[src/rtl/johnson_phase_decoder_if.sv]
// +----------------------------------------------------------------------+
// | johnson_phase_decoder_if : count sample in, phase/health status out  |
// | Revision 1.0                                                         |
// +----------------------------------------------------------------------+
`default_nettype none

interface johnson_phase_decoder_if #(
  parameter int WIDTH     = 4,
  parameter int ERR_CNT_W = 8
);
  localparam int IDX_W = $clog2(2 * WIDTH);

  logic [WIDTH-1:0]     count_in;
  logic                 in_valid;
  logic                 err_clr;
  logic [IDX_W-1:0]     phase_idx;
  logic [2*WIDTH-1:0]   phase_onehot;
  logic                 wrap_pulse;
  logic                 code_err;
  logic                 seq_err;
  logic                 locked;
  logic [ERR_CNT_W-1:0] err_count;

  modport master (
    output count_in, in_valid, err_clr,
    input  phase_idx, phase_onehot, wrap_pulse, code_err, seq_err, locked, err_count
  );

  modport slave (
    input  count_in, in_valid, err_clr,
    output phase_idx, phase_onehot, wrap_pulse, code_err, seq_err, locked, err_count
  );
endinterface

`default_nettype wire

[src/rtl/johnson_phase_decoder.sv]
// +----------------------------------------------------------------------+
// | johnson_phase_decoder : decodes a Johnson ring sample into a phase   |
// | index/one-hot and tracks sequence health.        Revision 1.0        |
// +----------------------------------------------------------------------+
`default_nettype none

module johnson_phase_decoder #(
  parameter int WIDTH      = 4,
  parameter int SHIFT_LEFT = 1,
  parameter int LOCK_LEN   = 4,
  parameter int ERR_CNT_W  = 8
) (
  input  logic                    clk,
  input  logic                    reset_n,
  johnson_phase_decoder_if.slave  bus
);

  localparam int N     = 2 * WIDTH;
  localparam int IDX_W = $clog2(N);
  localparam int RUN_W = $clog2(LOCK_LEN + 1);

  localparam logic [0:0] ST_UNLOCKED = 1'b0;
  localparam logic [0:0] ST_LOCKED   = 1'b1;

  logic [WIDTH-1:0]     w_ori;
  logic [WIDTH-1:0]     w_tail;
  logic                 w_legal;
  logic [IDX_W-1:0]     w_ones;
  logic [IDX_W-1:0]     w_idx;
  logic [WIDTH-1:0]     w_next;
  logic                 w_in_seq;
  logic [RUN_W-1:0]     w_run_inc;
  logic                 w_err;

  logic [WIDTH-1:0]     r_prev_code;
  logic                 r_prev_ok;
  logic [RUN_W-1:0]     r_run;
  logic [0:0]           r_state;
  logic [IDX_W-1:0]     r_idx;
  logic [N-1:0]         r_onehot;
  logic                 r_wrap;
  logic                 r_code_err;
  logic                 r_seq_err;
  logic [ERR_CNT_W-1:0] r_err_count;

  // Orient the code so the anchor bit is always the MSB; the tail (ones
  // after inverting a set anchor) must then be a solid run of low ones.
  always_comb begin
    for (int i = 0; i < WIDTH; i++) begin
      w_ori[i] = (SHIFT_LEFT != 0) ? bus.count_in[i] : bus.count_in[WIDTH-1-i];
    end
    w_tail  = w_ori[WIDTH-1] ? ~w_ori : w_ori;
    w_legal = ((w_tail & (w_tail + WIDTH'(1))) == '0);
    w_ones  = '0;
    for (int i = 0; i < WIDTH; i++) begin
      w_ones = w_ones + IDX_W'(w_tail[i]);
    end
    w_idx = (w_ori[WIDTH-1] ? IDX_W'(WIDTH) : '0) + w_ones;
  end

  generate
    if (SHIFT_LEFT != 0) begin : g_next_left
      assign w_next = {r_prev_code[WIDTH-2:0], ~r_prev_code[WIDTH-1]};
    end else begin : g_next_right
      assign w_next = {~r_prev_code[0], r_prev_code[WIDTH-1:1]};
    end
  endgenerate

  assign w_in_seq  = (bus.count_in == w_next);
  assign w_run_inc = (r_run == RUN_W'(LOCK_LEN)) ? r_run : r_run + RUN_W'(1);
  assign w_err     = bus.in_valid && (!w_legal || (r_prev_ok && !w_in_seq));

  always_ff @(posedge clk or negedge reset_n) begin
    if (!reset_n) begin
      r_prev_code <= '0;
      r_prev_ok   <= 1'b0;
      r_run       <= '0;
      r_state     <= ST_UNLOCKED;
      r_idx       <= '0;
      r_onehot    <= '0;
      r_wrap      <= 1'b0;
      r_code_err  <= 1'b0;
      r_seq_err   <= 1'b0;
      r_err_count <= '0;
    end else begin
      r_wrap     <= 1'b0;
      r_code_err <= 1'b0;
      r_seq_err  <= 1'b0;
      if (bus.in_valid) begin
        if (!w_legal) begin
          r_code_err <= 1'b1;
          r_onehot   <= '0;
          r_prev_ok  <= 1'b0;
          r_run      <= '0;
          r_state    <= ST_UNLOCKED;
        end else begin
          r_idx       <= w_idx;
          r_onehot    <= N'(1) << w_idx;
          r_prev_code <= bus.count_in;
          r_prev_ok   <= 1'b1;
          if (r_prev_ok) begin
            if (w_in_seq) begin
              r_run  <= w_run_inc;
              // Index 0 has a single predecessor, so this is the ring wrap.
              r_wrap <= (w_idx == '0);
              if (w_run_inc == RUN_W'(LOCK_LEN)) begin
                r_state <= ST_LOCKED;
              end
            end else begin
              r_seq_err <= 1'b1;
              r_run     <= '0;
              r_state   <= ST_UNLOCKED;
            end
          end
        end
      end
      if (bus.err_clr) begin
        r_err_count <= '0;
      end else if (w_err && (r_err_count != '1)) begin
        r_err_count <= r_err_count + ERR_CNT_W'(1);
      end
    end
  end

  assign bus.phase_idx    = r_idx;
  assign bus.phase_onehot = r_onehot;
  assign bus.wrap_pulse   = r_wrap;
  assign bus.code_err     = r_code_err;
  assign bus.seq_err      = r_seq_err;
  assign bus.locked       = (r_state == ST_LOCKED);
  assign bus.err_count    = r_err_count;

endmodule

`default_nettype wire

[src/flat_wrapper.sv]
// flat-port wrapper written by rule: the top's interface ports become plain ports
module johnson_phase_decoder_flat 
#(
  parameter int WIDTH      = 4,
  parameter int SHIFT_LEFT = 1,
  parameter int LOCK_LEN   = 4,
  parameter int ERR_CNT_W  = 8
)
  (clk, reset_n, bus_count_in, bus_in_valid, bus_err_clr, bus_phase_idx, bus_phase_onehot, bus_wrap_pulse, bus_code_err, bus_seq_err, bus_locked, bus_err_count);
  johnson_phase_decoder_if #(.WIDTH(WIDTH), .ERR_CNT_W(ERR_CNT_W)) bus_i ();
  input  logic clk;
  input  logic reset_n;
  input wire logic [$bits(bus_i.count_in)-1:0] bus_count_in;
  input wire logic [$bits(bus_i.in_valid)-1:0] bus_in_valid;
  input wire logic [$bits(bus_i.err_clr)-1:0] bus_err_clr;
  output wire logic [$bits(bus_i.phase_idx)-1:0] bus_phase_idx;
  output wire logic [$bits(bus_i.phase_onehot)-1:0] bus_phase_onehot;
  output wire logic [$bits(bus_i.wrap_pulse)-1:0] bus_wrap_pulse;
  output wire logic [$bits(bus_i.code_err)-1:0] bus_code_err;
  output wire logic [$bits(bus_i.seq_err)-1:0] bus_seq_err;
  output wire logic [$bits(bus_i.locked)-1:0] bus_locked;
  output wire logic [$bits(bus_i.err_count)-1:0] bus_err_count;
  assign bus_i.count_in = bus_count_in;
  assign bus_i.in_valid = bus_in_valid;
  assign bus_i.err_clr = bus_err_clr;
  assign bus_phase_idx = bus_i.phase_idx;
  assign bus_phase_onehot = bus_i.phase_onehot;
  assign bus_wrap_pulse = bus_i.wrap_pulse;
  assign bus_code_err = bus_i.code_err;
  assign bus_seq_err = bus_i.seq_err;
  assign bus_locked = bus_i.locked;
  assign bus_err_count = bus_i.err_count;
  johnson_phase_decoder #(.WIDTH(WIDTH), .SHIFT_LEFT(SHIFT_LEFT), .LOCK_LEN(LOCK_LEN), .ERR_CNT_W(ERR_CNT_W)) u_core (.clk(clk), .reset_n(reset_n), .bus(bus_i));
endmodule
[config.mk]
export PLATFORM = ihp-sg13g2
export DESIGN_NAME = johnson_phase_decoder_flat
export DESIGN_NICKNAME = d
export VERILOG_FILES = /design/src/rtl/johnson_phase_decoder_if.sv /design/src/rtl/johnson_phase_decoder.sv /design/src/flat_wrapper.sv
export SDC_FILE = /design/constraint.sdc
export NUM_CORES = 1
export LEC_CHECK = 0
export BUFFER_PORTS_ARGS = -buffer_cell sg13g2_buf_2
export CORE_AREA = 18 18 93 96
export DETAILED_ROUTE_END_ITERATION = 8
export DIE_AREA = 0 0 111 114
export GPL_TIMING_DRIVEN = 0
export PLACE_DENSITY = 0.78
export SYNTH_ARGS = -nofsm -noshare
export SYNTH_HDL_FRONTEND = slang
export SYNTH_SLANG_ARGS = --single-unit
export TNS_END_PERCENT = 1
[constraint.sdc]
create_clock -name clk -period 1.6 [get_ports clk]
set_input_delay 0.32 -clock clk [delete_from_list [all_inputs] [get_ports clk]]
set_output_delay 0.32 -clock clk [all_outputs]
set_load 0.01 [all_outputs]
==> results of run 1 <==
[synth_stat cells, types with 3 or more instances]
| cell | count | area [sq um] |
|---|---|---|
| sg13g2_nand4_1 | 7 | 76.2 |
| sg13g2_buf_1 | 5 | 36.3 |
| sg13g2_and2_1 | 5 | 45.4 |
| sg13g2_nand3_1 | 9 | 81.6 |
| sg13g2_xnor2_1 | 5 | 72.6 |
| sg13g2_o21ai_1 | 18 | 163 |
| sg13g2_a21oi_1 | 8 | 72.6 |
| sg13g2_xor2_1 | 3 | 43.5 |
| sg13g2_mux2_1 | 9 | 163 |
| sg13g2_nor2b_1 | 9 | 81.6 |
| sg13g2_mux2_2 | 3 | 59.9 |
| sg13g2_nand2_1 | 8 | 58.1 |
| sg13g2_dfrbpq_1 | 30 | 1470 |
| sg13g2_or2_1 | 3 | 27.2 |
| sg13g2_nor2_1 | 11 | 79.8 |
| sg13g2_nand2b_1 | 5 | 45.4 |
| sg13g2_inv_1 | 17 | 92.5 |
[per-stage QoR]
stage | area (sq um) | instances | setup WS, ps | hold slack, ps
5_1_grt | 3450 | 227 | 15.0 | 310
3_3_place_gp | 3210 | 203 | -7.59 | 278
4_1_cts | 3440 | 226 | 9.85 | 295
3_5_place_dp | 3300 | 215 | -229 | 282
6_report | 3450 | 227 | 150 | 291
2_1_floorplan | 2940 | 173 | 334 | 274
[placed cells by master (no fill, tap or decap), drive strengths merged, types with 2 or more instances in the layout]
cell | synthesis | routed
buf | 8 | 60
dfrbpq | 30 | 30
inv | 17 | 19
o21ai | 18 | 18
mux2 | 12 | 12
nor2 | 11 | 11
nor2b | 9 | 9
nand3 | 9 | 9
a21oi | 9 | 9
nand2 | 8 | 8
nand4 | 7 | 7
and2 | 5 | 5
xnor2 | 5 | 5
nand2b | 5 | 5
or2 | 4 | 4
xor2 | 3 | 3
nor3 | 2 | 2
nand3b | 2 | 2
and3 | 2 | 2
[worst reg2reg max path, stage by stage (launching register included)]
cell and delay (ps):
sg13g2_dfrbpq_1 190, sg13g2_inv_1 40, sg13g2_nor2_1 190, sg13g2_nand3_1 300, sg13g2_a21oi_1 180, sg13g2_mux2_1 190
[cells by family (layout without fill, tap and decap cells)]
| group | count (synthesis) | after routing | share of synthesized area, % |
|---|---|---|---|
| multiplexers | 12 | 12 | 7.60 |
| buffers and inverters | 26 | 80 | 7.72 |
| XOR/XNOR | 8 | 8 | 3.95 |
| AO/OA/AOI/OAI | 30 | 30 | 9.82 |
| AND/OR/NAND/NOR | 67 | 67 | 20.9 |
| flip-flops | 30 | 30 | 50.0 |
[registers in the layout (all words and copies together), names as in the netlist]
register and count:
u_core.bus.phase_onehot 8, u_core.bus.wrap_pulse 1, u_core.bus.locked 1, u_core.bus.err_count 8, u_core.r_prev_ok 1, u_core.bus.code_err 1
u_core.bus.seq_err 1, u_core.r_prev_code 3, u_core.r_run 3, u_core.bus.phase_idx 3
[metal layers]
layer	routed length (um)	global-route usage [%]	up-vias
Metal5	0	0	-
Metal2	2880	17.6	580
Metal4	54	0	0
Metal1	-	-	715
Metal3	2190	9.24	8
[power groups by stage]
stage	Clock [mW]	Sequential (mW)	Combinational [mW]
finish	0.382	1.09	0.190
global route	0.431	1.10	0.212
CTS	0.395	1.09	0.189
detailed placement	0	1.11	0.188
global placement	0	1.10	0.177
floorplan	0	1.11	0.112
[worst max path at each step]
stage,to,depth (start not counted)
2_1_floorplan,u_core.bus.err_count[7],6
3_3_place_gp,u_core.bus.err_count[7],7
3_5_place_dp,u_core.bus.err_count[6],8
4_1_cts,u_core.bus.err_count[6],8
5_1_grt,u_core.bus.err_count[1],8
6_report,u_core.bus.err_count[1],8
[cell type report]
type	count	area share [%]
clock buffers	9	3.79
repair buffers	43	10.7
inverters	17	2.68
plain buffers	9	3.89
clock inverters	2	0.316
multi-input cells	117	36.0
flip-flops and latches	30	42.6
[what timing repair did]
action,in CTS,in global routing
pin swaps,1,2
setup buffers,0,1
hold buffers,0,0
endpoints found under the setup margin,2,6
==> metrics.txt, run 1 <==
# TYPE chip_impl_metric gauge
chip_impl_metric{name="endpoint_arrival_time_on_the_critical_path",unit="ps"} 1550
chip_impl_metric{name="power_frac_seq",unit="%"} 65.7
chip_impl_metric{name="buffer_ports.inserted",unit=""} 30
chip_impl_metric{name="layout-drive-gt1-share",unit="%"} 21.1
chip_impl_metric{name="cts-htree-levels",unit=""} 3
chip_impl_metric{name="core_area",unit="sq um"} 5620
chip_impl_metric{name="synth.yosys.warnings",unit=""} 1
chip_impl_metric{name="post_synth_num_cell_types",unit=""} 32
chip_impl_metric{name="die-area",unit="sq um"} 12700
chip_impl_metric{name="fin_nets",unit=""} 235
chip_impl_metric{name="switching_power",unit="uW"} 293
chip_impl_info{name="regToRegStartpoint",value="u_core.r_prev_ok"} 1
chip_impl_metric{name="clk_transition_reported_paths",unit="ps"} 30
chip_impl_metric{name="r2r_cells",unit=""} 5
chip_impl_info{name="worstSetupPathType",value="primary input to flip-flop"} 1
chip_impl_metric{name="initial_utilization",unit="%"} 52.2
chip_impl_info{name="grt_setup_unrepaired",value="no"} 1
chip_impl_metric{name="grt_start_max_net_pins",unit=""} 9
chip_impl_metric{name="fillers",unit=""} 313
chip_impl_metric{name="timing.max_cap.violations",unit=""} 0
chip_impl_metric{name="synth_cells",unit=""} 173
chip_impl_metric{name="worst-endpoint-required",unit="ps"} 1700
chip_impl_metric{name="multi_input_area",unit="sq um"} 1240
chip_impl_metric{name="tritoncts.num_buffers",unit=""} 9
chip_impl_metric{name="synth_fp_nets",unit=""} 181
chip_impl_metric{name="mappedNetlistArea",unit="sq um"} 2940
chip_impl_metric{name="report.final.setup_viol",unit=""} 0
chip_impl_info{name="dominantRegCellSynth",value="sg13g2_dfrbpq_1"} 1
chip_impl_metric{name="timing.critical_path.slowest_cell_delay",unit="ps"} 230
chip_impl_metric{name="wire_length_of_the_first_global_routing_pass",unit="mm"} 8.60
chip_impl_metric{name="fp.dieH",unit="um"} 114
chip_impl_metric{name="area_growth",unit="%"} 17.4
chip_impl_metric{name="timing.clock.skew",unit="ps"} 5.45
chip_impl_info{name="outcome",value="finished clean"} 1
chip_impl_metric{name="number_of_global_route_vias_before_repair",unit=""} 1395
chip_impl_metric{name="switching_share_of_power",unit="%"} 17.6
chip_impl_metric{name="comb_power_share",unit="%"} 11.4
chip_impl_metric{name="power-per-cell-area",unit="nW/um^2"} 483
chip_impl_metric{name="drv_fanout",unit=""} 0
chip_impl_info{name="critical-path-slowest-cell",value="sg13g2_nand4_1"} 1
chip_impl_metric{name="worst-slew-pin-transition",unit="ps"} 278
chip_impl_info{name="worstHoldPathType",value="flip-flop to flip-flop"} 1
chip_impl_metric{name="grt.overflow.total",unit=""} 0
chip_impl_metric{name="pre_antenna_drt_iters",unit=""} 4
chip_impl_metric{name="antenna_cells_inserted",unit=""} 0
chip_impl_metric{name="timing.reg2reg.setup_slack",unit="ps"} 390
chip_impl_info{name="worst_setup_path_end_kind",value="flip-flop"} 1
chip_impl_metric{name="routed_wire_length_per_instance",unit="um"} 22.6
chip_impl_metric{name="crit_fanout",unit=""} 8
chip_impl_metric{name="num_io_pins",unit=""} 31
chip_impl_metric{name="clock_share_of_power",unit="%"} 22.9
chip_impl_metric{name="antenna_left",unit=""} 0
chip_impl_metric{name="skew_pair_late_insertion_delay",unit="ps"} 220
chip_impl_metric{name="postRouteWirelength",unit="mm"} 5.13
chip_impl_info{name="cells_traversed_along_the_worst_timing_path",value="buf_2 > buf_16 > buf_1 > xnor2_1 > nand4_1 > nand3_1 > a21oi_1 > mux2_1"} 1
chip_impl_metric{name="hpwlAfterDp",unit="mm"} 3.91
chip_impl_metric{name="finalPower",unit="mW"} 1.67
chip_impl_metric{name="cp.buffers_inverters",unit=""} 3
chip_impl_metric{name="synth-seq-area-share",unit="%"} 50.0
chip_impl_metric{name="max_freq",unit="MHz"} 690
chip_impl_metric{name="first_iter_violations",unit=""} 40
chip_impl_metric{name="final_hold_viol_count",unit=""} 0
chip_impl_metric{name="layout.area.seq",unit="sq um"} 1470
chip_impl_metric{name="cts_buffer_depth",unit=""} 2
chip_impl_info{name="timing.hold.worst_endpoint",value="u_core.bus.locked"} 1
chip_impl_metric{name="detail_route.vias_per_cell",unit=""} 5.74
chip_impl_info{name="timing.critical_path.from_type",value="primary input"} 1
chip_impl_info{name="worstHoldStart",value="u_core.bus.locked"} 1
chip_impl_metric{name="cts-resized-gates",unit=""} 0
chip_impl_metric{name="min_period_over_period",unit="%"} 90.6
chip_impl_info{name="cts-root-buf",value="sg13g2_buf_4"} 1
chip_impl_metric{name="ir_drop",unit="V"} 0.00339
chip_impl_metric{name="tap_cells",unit=""} 0
chip_impl_metric{name="period_needed",unit="ps"} 1450
chip_impl_info{name="r2r_end",value="u_core.bus.err_count[1]"} 1
chip_impl_metric{name="static-leakage-power",unit="nW"} 152
chip_impl_metric{name="slew_headroom",unit="%"} 88.9
chip_impl_metric{name="synth_seq_cells",unit=""} 30
chip_impl_metric{name="worstHoldPathCells",unit=""} 2
chip_impl_metric{name="final_max_slew_viol_count",unit=""} 0
chip_impl_metric{name="power.internal",unit="mW"} 1.37
chip_impl_metric{name="x_dimension_of_the_die",unit="um"} 111
chip_impl_metric{name="syn_area_per_cell",unit="sq um"} 17.0
chip_impl_info{name="cts_tree",value="done"} 1
chip_impl_info{name="critPathTopFamily",value="simple AND/OR/NAND/NOR gates"} 1
chip_impl_metric{name="dr_total_vias",unit=""} 1303
chip_impl_metric{name="final_core_utilization",unit="%"} 61.3
chip_impl_metric{name="post-route-drc-count",unit=""} 0
chip_impl_metric{name="floorplan.rows",unit=""} 20
chip_impl_metric{name="setup_tns",unit="ps"} 0
chip_impl_metric{name="finalWeightedCongestion",unit=""} 0.468
chip_impl_metric{name="cts.sinks",unit=""} 30
chip_impl_info{name="worst_setup_path_start",value="bus_count_in[3]"} 1
chip_impl_metric{name="groute.usage.overall",unit="%"} 6.39
chip_impl_metric{name="antenna_violations_before_repair",unit=""} 0
No activity file was read; power rests on OpenSTA's default activity.
==> run 2, diff against run 1 <==
--- a/config.mk
+++ b/config.mk
@@ -6,9 +6,9 @@
 export NUM_CORES = 1
 export LEC_CHECK = 0
 export BUFFER_PORTS_ARGS = -buffer_cell sg13g2_buf_2
-export CORE_AREA = 18 18 93 96
+export CORE_AREA = 18 18 85 104
 export DETAILED_ROUTE_END_ITERATION = 8
-export DIE_AREA = 0 0 111 114
+export DIE_AREA = 0 0 103 122
 export GPL_TIMING_DRIVEN = 0
 export PLACE_DENSITY = 0.78
 export SYNTH_ARGS = -nofsm -noshare
==> run 2 against run 1 <==
  * Die area decreased by 0.70%
  * Global-route usage increased by 0.43 points
  * Sequential share of layout area increased by 0.090 points
  * Critical path depth unchanged
  * Clock-buffer cell count unchanged
  * Power increased by 0.49%
  * Wire length increased by 11%
  * Sequential power about the same
  * Fmax decreased by 2.8%
  * Via count increased by 8.4%
  * Largest power group unchanged
==> metrics.txt, run 2 (synthesized netlist as in run 1, its figures left out) <==
# TYPE chip_impl_metric gauge
chip_impl_metric{name="use_metal3",unit="%"} 9.51
chip_impl_info{name="timing.critical_path.from_type",value="primary input"} 1
chip_impl_metric{name="cts_buffer_depth",unit=""} 2
chip_impl_metric{name="routed_wire_length_per_instance",unit="um"} 25.2
chip_impl_metric{name="hpwlAfterDp",unit="mm"} 4.43
chip_impl_metric{name="pre_antenna_drt_iters",unit=""} 4
chip_impl_info{name="cells_traversed_along_the_worst_timing_path",value="buf_2 > buf_16 > buf_1 > xnor2_1 > nand4_1 > nand3_1 > a21oi_1 > mux2_1"} 1
chip_impl_metric{name="cts-htree-levels",unit=""} 3
chip_impl_info{name="outcome",value="finished clean"} 1
chip_impl_metric{name="first_iter_violations",unit=""} 109
chip_impl_metric{name="final_core_utilization",unit="%"} 62.0
chip_impl_info{name="r2r_end",value="u_core.bus.err_count[1]"} 1
chip_impl_metric{name="antenna_violations_before_repair",unit=""} 0
chip_impl_metric{name="x_dimension_of_the_die",unit="um"} 103
chip_impl_metric{name="max_freq",unit="MHz"} 670
chip_impl_metric{name="detail_route.vias_per_cell",unit=""} 6.25
chip_impl_metric{name="cts_hold_buf",unit=""} 0
chip_impl_info{name="worstHoldPathType",value="primary input to asynchronous set/reset pin"} 1
chip_impl_metric{name="clk_transition_reported_paths",unit="ps"} 40
chip_impl_info{name="worstSetupPathType",value="primary input to flip-flop"} 1
chip_impl_metric{name="endpoint_arrival_time_on_the_critical_path",unit="ps"} 1590
chip_impl_metric{name="power-per-cell-area",unit="nW/um^2"} 487
chip_impl_metric{name="fp.dieH",unit="um"} 122
chip_impl_metric{name="timing.critical_path.slowest_cell_delay",unit="ps"} 270
chip_impl_metric{name="timing.clock.skew",unit="ps"} 5.14
chip_impl_metric{name="timing.max_cap.violations",unit=""} 0
chip_impl_metric{name="crit_fanout",unit=""} 8
chip_impl_metric{name="static-leakage-power",unit="nW"} 149
chip_impl_info{name="grt_setup_unrepaired",value="no"} 1
chip_impl_metric{name="ir_drop",unit="V"} 0.00700
chip_impl_metric{name="core_area",unit="sq um"} 5550
chip_impl_info{name="final_common_cell",value="sg13g2_buf_2"} 1
chip_impl_metric{name="antenna_cells_inserted",unit=""} 0
chip_impl_metric{name="grtUsagemetal4",unit="%"} 0.245
chip_impl_metric{name="post-route-drc-count",unit=""} 0
chip_impl_metric{name="number_of_global_route_vias_before_repair",unit=""} 1428
chip_impl_metric{name="final_hold_viol_count",unit=""} 0
chip_impl_metric{name="grt_start_max_net_pins",unit=""} 9
chip_impl_metric{name="dr_total_vias",unit=""} 1413
chip_impl_metric{name="wire_length_of_the_first_global_routing_pass",unit="mm"} 9.06
chip_impl_metric{name="buffer_ports.inserted",unit=""} 30
chip_impl_metric{name="tritoncts.num_buffers",unit=""} 9
chip_impl_metric{name="die-area",unit="sq um"} 12600
chip_impl_info{name="most_congested_layer_reported_by_global_routing",value="Metal2"} 1
chip_impl_metric{name="fin_nets",unit=""} 234
chip_impl_metric{name="r2r_cells",unit=""} 5
chip_impl_metric{name="worst-slew-pin-transition",unit="ps"} 273
chip_impl_metric{name="postRouteWirelength",unit="mm"} 5.70
chip_impl_metric{name="num_io_pins",unit=""} 31
chip_impl_metric{name="grt.overflow.total",unit=""} 0
chip_impl_metric{name="finalPower",unit="mW"} 1.67
chip_impl_metric{name="skew_pair_late_insertion_delay",unit="ps"} 220
chip_impl_metric{name="slew_headroom",unit="%"} 89.1
chip_impl_metric{name="area_growth",unit="%"} 17.1
chip_impl_metric{name="layout-drive-gt1-share",unit="%"} 21.2
chip_impl_info{name="most-common-layout-cells",value="sg13g2_buf_2 (31), sg13g2_dfrbpq_1 (30), sg13g2_inv_1 (19)"} 1
chip_impl_metric{name="finalWeightedCongestion",unit=""} 0.473
chip_impl_metric{name="antenna_left",unit=""} 0
chip_impl_metric{name="min_period_over_period",unit="%"} 93.2
chip_impl_info{name="regToRegStartpoint",value="u_core.r_prev_ok"} 1
chip_impl_metric{name="drv_fanout",unit=""} 0
chip_impl_metric{name="timing.reg2reg.setup_slack",unit="ps"} 350
chip_impl_metric{name="tap_cells",unit=""} 0
chip_impl_metric{name="cts.sinks",unit=""} 30
chip_impl_metric{name="report.final.setup_viol",unit=""} 0
chip_impl_metric{name="final_max_slew_viol_count",unit=""} 0
chip_impl_metric{name="initial_utilization",unit="%"} 52.9
chip_impl_metric{name="groute.usage.overall",unit="%"} 6.82
chip_impl_metric{name="worst-endpoint-required",unit="ps"} 1700
chip_impl_metric{name="period_needed",unit="ps"} 1490
chip_impl_info{name="critical-path-slowest-cell",value="sg13g2_nand4_1"} 1
chip_impl_info{name="cts_tree",value="done"} 1
chip_impl_info{name="cts-root-buf",value="sg13g2_buf_4"} 1
chip_impl_metric{name="floorplan.rows",unit=""} 22
chip_impl_info{name="worst_setup_path_end_kind",value="flip-flop"} 1
chip_impl_metric{name="global_route.usage.metal2",unit="%"} 19.1
[run 2: changes by cell type in the layout (fill, tap and decap cells not counted), sizes merged]
cell	change
buf	-1
[run 2: cell type report]
type	instances	area (sq um)
inverter	17	92.5
multi-input combinational	117	1240
clock inverter	2	10.9
timing repair buffer	42	361
fill	305	2110
buffer	9	134
sequential	30	1470
clock buffer	9	131
[run 2: critical path, delay by kind of cell]
kind | cells | cell delay [ps]
AO/OA/AOI/OAI | 1 | 140
XOR/XNOR | 1 | 130
buffers and inverters | 3 | 340
multiplexers | 1 | 170
AND/OR/NAND/NOR | 2 | 480
[run 2: where the power goes]
part	total, mW	switching, mW	internal (mW)
Clock	0.386	0.177	0.209
Combinational	0.192	0.0994	0.0927
Sequential	1.10	0.0244	1.07
[run 2: worst max-delay path by stage]
stage / from / endpoint / depth (start not counted)
2_1_floorplan: bus_count_in[3] / u_core.bus.err_count[7] / 6
3_3_place_gp: bus_count_in[3] / u_core.bus.err_count[6] / 7
3_5_place_dp: bus_count_in[3] / u_core.r_run[2] / 8
4_1_cts: bus_count_in[3] / u_core.bus.err_count[6] / 8
5_1_grt: bus_count_in[3] / u_core.bus.err_count[0] / 8
6_report: bus_count_in[3] / u_core.bus.err_count[1] / 8
[run 2: metal layers]
metal   wire, um  vias to the layer above
Metal5         0                        -
Metal4       263                        0
Metal3      2250                       46
Metal2      3180                      657
Metal1         -                      710
[run 2: repair_timing]
| item | CTS | global route |
|---|---|---|
| setup endpoints to repair | 0 | 5 |
| gates resized for setup | 0 | 0 |
| setup buffers | 0 | 1 |
[run 2: per-stage QoR]
stage | TNS [ps] | hold slack, ps | worst slack (ps) | cell area [sq um] | instances
after detailed placement | -1390 | 285 | -224 | 3290 | 214
after CTS | 0 | 279 | 4.85 | 3430 | 225
after global placement | 0 | 273 | 48.9 | 3210 | 203
after global routing | 0 | 266 | 20.3 | 3440 | 226
after floorplan | 0 | 274 | 334 | 2940 | 173
final | 0 | 289 | 108 | 3440 | 226
==> run 3, diff against run 2 <==
--- a/config.mk
+++ b/config.mk
@@ -6,11 +6,13 @@
 export NUM_CORES = 1
 export LEC_CHECK = 0
 export BUFFER_PORTS_ARGS = -buffer_cell sg13g2_buf_2
-export CORE_AREA = 18 18 85 104
+export CELL_PAD_IN_SITES_DETAIL_PLACEMENT = 0
+export CELL_PAD_IN_SITES_GLOBAL_PLACEMENT = 2
+export CORE_AREA = 18 18 99 122
 export DETAILED_ROUTE_END_ITERATION = 8
-export DIE_AREA = 0 0 103 122
+export DIE_AREA = 0 0 117 140
 export GPL_TIMING_DRIVEN = 0
-export PLACE_DENSITY = 0.78
+export PLACE_DENSITY_LB_ADDON = 0.1
 export SYNTH_ARGS = -nofsm -noshare
 export SYNTH_HDL_FRONTEND = slang
 export SYNTH_SLANG_ARGS = --single-unit
==> run 3 against run 2 <==
  * Clock skew is essentially flat
  * Power grew 0.18%
  * Sequential power about the same
  * Sequential share of layout area fell by 0.18 points
  * Critical path depth is the same
  * Die area up 30%
  * Sequential cell count stayed put
  * Register-to-register slack gained 30 ps
==> metrics.txt, run 3 (synthesized netlist as in run 1, its figures left out) <==
# TYPE chip_impl_metric gauge
chip_impl_metric{name="grt.overflow.total",unit=""} 0
chip_impl_metric{name="worst-endpoint-required",unit="ps"} 1720
chip_impl_metric{name="fp.dieH",unit="um"} 140
chip_impl_metric{name="core_area",unit="sq um"} 8230
chip_impl_metric{name="hpwlAfterDp",unit="mm"} 4.55
chip_impl_metric{name="dr_wl_metal3",unit="mm"} 2.19
chip_impl_metric{name="initial_utilization",unit="%"} 35.7
chip_impl_info{name="r2r_end",value="u_core.bus.err_count[1]"} 1
chip_impl_info{name="worstHoldStart",value="u_core.bus.phase_onehot[3]"} 1
chip_impl_info{name="most-common-layout-cells",value="sg13g2_buf_2 (31), sg13g2_dfrbpq_1 (30), sg13g2_inv_1 (19)"} 1
chip_impl_metric{name="period_needed",unit="ps"} 1360
chip_impl_metric{name="die-area",unit="sq um"} 16400
chip_impl_metric{name="static-leakage-power",unit="nW"} 313
chip_impl_metric{name="final_core_utilization",unit="%"} 42.0
chip_impl_metric{name="worst-slew-pin-transition",unit="ps"} 273
chip_impl_info{name="timing.critical_path.from_type",value="primary input"} 1
chip_impl_metric{name="antenna_cells_inserted",unit=""} 0
chip_impl_metric{name="fin_nets",unit=""} 236
chip_impl_metric{name="r2r_cells",unit=""} 5
chip_impl_metric{name="finalHoldWorstSlack",unit="ps"} 295
chip_impl_info{name="outcome",value="finished clean"} 1
chip_impl_metric{name="slew_headroom",unit="%"} 89.1
chip_impl_metric{name="detail_route.vias_per_cell",unit=""} 5.87
chip_impl_metric{name="tritoncts.num_buffers",unit=""} 9
chip_impl_metric{name="worst_slack",unit="ps"} 243
chip_impl_metric{name="final_hold_viol_count",unit=""} 0
chip_impl_metric{name="antenna_violations_before_repair",unit=""} 0
chip_impl_info{name="cts_tree",value="done"} 1
chip_impl_metric{name="post-route-drc-count",unit=""} 0
chip_impl_info{name="timing.hold.worst_endpoint",value="u_core.bus.phase_onehot[3]"} 1
chip_impl_metric{name="cts-htree-levels",unit=""} 3
chip_impl_metric{name="ir_drop",unit="V"} 0.00423
chip_impl_metric{name="area_growth",unit="%"} 17.6
chip_impl_metric{name="finalWeightedCongestion",unit=""} 0.464
chip_impl_info{name="regToRegStartpoint",value="u_core.r_prev_ok"} 1
chip_impl_metric{name="report.final.setup_viol",unit=""} 0
chip_impl_info{name="dr.max_layer_used",value="Metal4"} 1
chip_impl_metric{name="routed_wire_length_per_instance",unit="um"} 26.1
chip_impl_metric{name="clk_transition_reported_paths",unit="ps"} 40
chip_impl_metric{name="wire_length_of_the_first_global_routing_pass",unit="mm"} 9.27
chip_impl_metric{name="tap_cells",unit=""} 0
chip_impl_info{name="cts-root-buf",value="sg13g2_buf_4"} 1
chip_impl_metric{name="worstHoldPathCells",unit=""} 2
chip_impl_metric{name="postRouteWirelength",unit="mm"} 5.95
chip_impl_metric{name="cts-resized-gates",unit=""} 0
chip_impl_info{name="grt_setup_unrepaired",value="no"} 1
chip_impl_metric{name="dpl_worst_slack",unit="ps"} -351
chip_impl_metric{name="cts_hold_buf",unit=""} 0
chip_impl_metric{name="grt_start_max_net_pins",unit=""} 9
chip_impl_metric{name="max_freq",unit="MHz"} 737
chip_impl_metric{name="dr_total_vias",unit=""} 1339
chip_impl_metric{name="timing.max_cap.violations",unit=""} 0
chip_impl_metric{name="metal4_length",unit="um"} 148
chip_impl_metric{name="buffer_ports.inserted",unit=""} 30
chip_impl_metric{name="x_dimension_of_the_die",unit="um"} 117
chip_impl_metric{name="timing.clock.skew",unit="ps"} 4.72
chip_impl_metric{name="num_io_pins",unit=""} 31
chip_impl_metric{name="floorplan.rows",unit=""} 27
chip_impl_metric{name="cts.sinks",unit=""} 30
chip_impl_metric{name="wirelength_metal2",unit="mm"} 3.61
chip_impl_metric{name="groute.usage.overall",unit="%"} 5.48
chip_impl_metric{name="endpoint_arrival_time_on_the_critical_path",unit="ps"} 1470
chip_impl_info{name="worstHoldPathType",value="flip-flop to flip-flop"} 1
chip_impl_metric{name="crit_fanout",unit=""} 8
chip_impl_metric{name="final_max_slew_viol_count",unit=""} 0
chip_impl_metric{name="layout-drive-gt1-share",unit="%"} 21.1
chip_impl_info{name="worst_setup_path_end_kind",value="flip-flop"} 1
chip_impl_metric{name="power-per-cell-area",unit="nW/um^2"} 485
chip_impl_metric{name="cts_buffer_depth",unit=""} 2
chip_impl_metric{name="timing.reg2reg.setup_slack",unit="ps"} 380
chip_impl_info{name="worstSetupPathType",value="primary input to flip-flop"} 1
chip_impl_metric{name="antenna_left",unit=""} 0
chip_impl_metric{name="skew_pair_late_insertion_delay",unit="ps"} 230
chip_impl_metric{name="first_iter_violations",unit=""} 44
chip_impl_metric{name="pre_antenna_drt_iters",unit=""} 4
chip_impl_info{name="final_common_cell",value="sg13g2_buf_2"} 1
chip_impl_metric{name="drv_fanout",unit=""} 0
chip_impl_metric{name="min_period_over_period",unit="%"} 84.8
chip_impl_metric{name="number_of_global_route_vias_before_repair",unit=""} 1375
## run 3: cell count changes in the layout (fill, tap and decap cells not counted)
cell          change
sg13g2_buf_1      +2
## run 3: layer usage
| layer | GRT usage (%) | up-vias |
|---|---|---|
| Metal5 | 0 | - |
| Metal3 | 6.57 | 27 |
| Metal1 | - | 718 |
| Metal4 | 0 | 0 |
| Metal2 | 16.8 | 594 |
## run 3: where the power goes
part,internal (mW),switching (mW)
clock,0.209,0.181
sequential,1.07,0.0220
combinational,0.0937,0.0997
total,1.37,0.303
## run 3: critical path, stage by stage
cell            delay, ps
sg13g2_buf_2           90
sg13g2_buf_16          80
sg13g2_buf_1          170
sg13g2_xnor2_1        110
sg13g2_nand4_1         80
sg13g2_nand3_1        230
sg13g2_a21oi_1        190
sg13g2_mux2_1         190
## run 3: how the worst max path moves through the flow
stage / from / endpoint / slack [ps] / depth (start not counted)
after detailed placement: bus_count_in[3] / u_core.bus.err_count[6] / -350 / 8
after global routing: bus_count_in[3] / u_core.bus.err_count[5] / 130 / 8
final: bus_count_in[3] / u_core.bus.err_count[1] / 240 / 8
after CTS: bus_count_in[3] / u_core.bus.err_count[1] / 100 / 8
after global placement: bus_count_in[3] / u_core.bus.err_count[6] / -80 / 7
after floorplan: bus_count_in[3] / u_core.bus.err_count[7] / 330 / 6
## run 3: what timing repair did
item / in CTS / in global routing
setup endpoints to repair: 5 / 2
pin swaps: 1 / 1
setup buffers: 1 / 1
## run 3: area by class of cell
cell class	count	area (sq um)
multi-input cells	117	1240
plain buffers	9	134
inverters	17	92.5
repair buffers	44	376
clock buffers	9	131
fillers	522	4780
clock inverters	2	10.9
flip-flops and latches	30	1470
## run 3: per-stage QoR
stage,setup TNS (ps),cell area [sq um],power (mW),cells
3_5_place_dp,-2280,3300,1.30,215
4_1_cts,0,3450,1.70,227
2_1_floorplan,0,2940,1.22,173
6_report,0,3450,1.68,228
5_1_grt,0,3450,1.76,228
3_3_place_gp,-291,3210,1.29,203
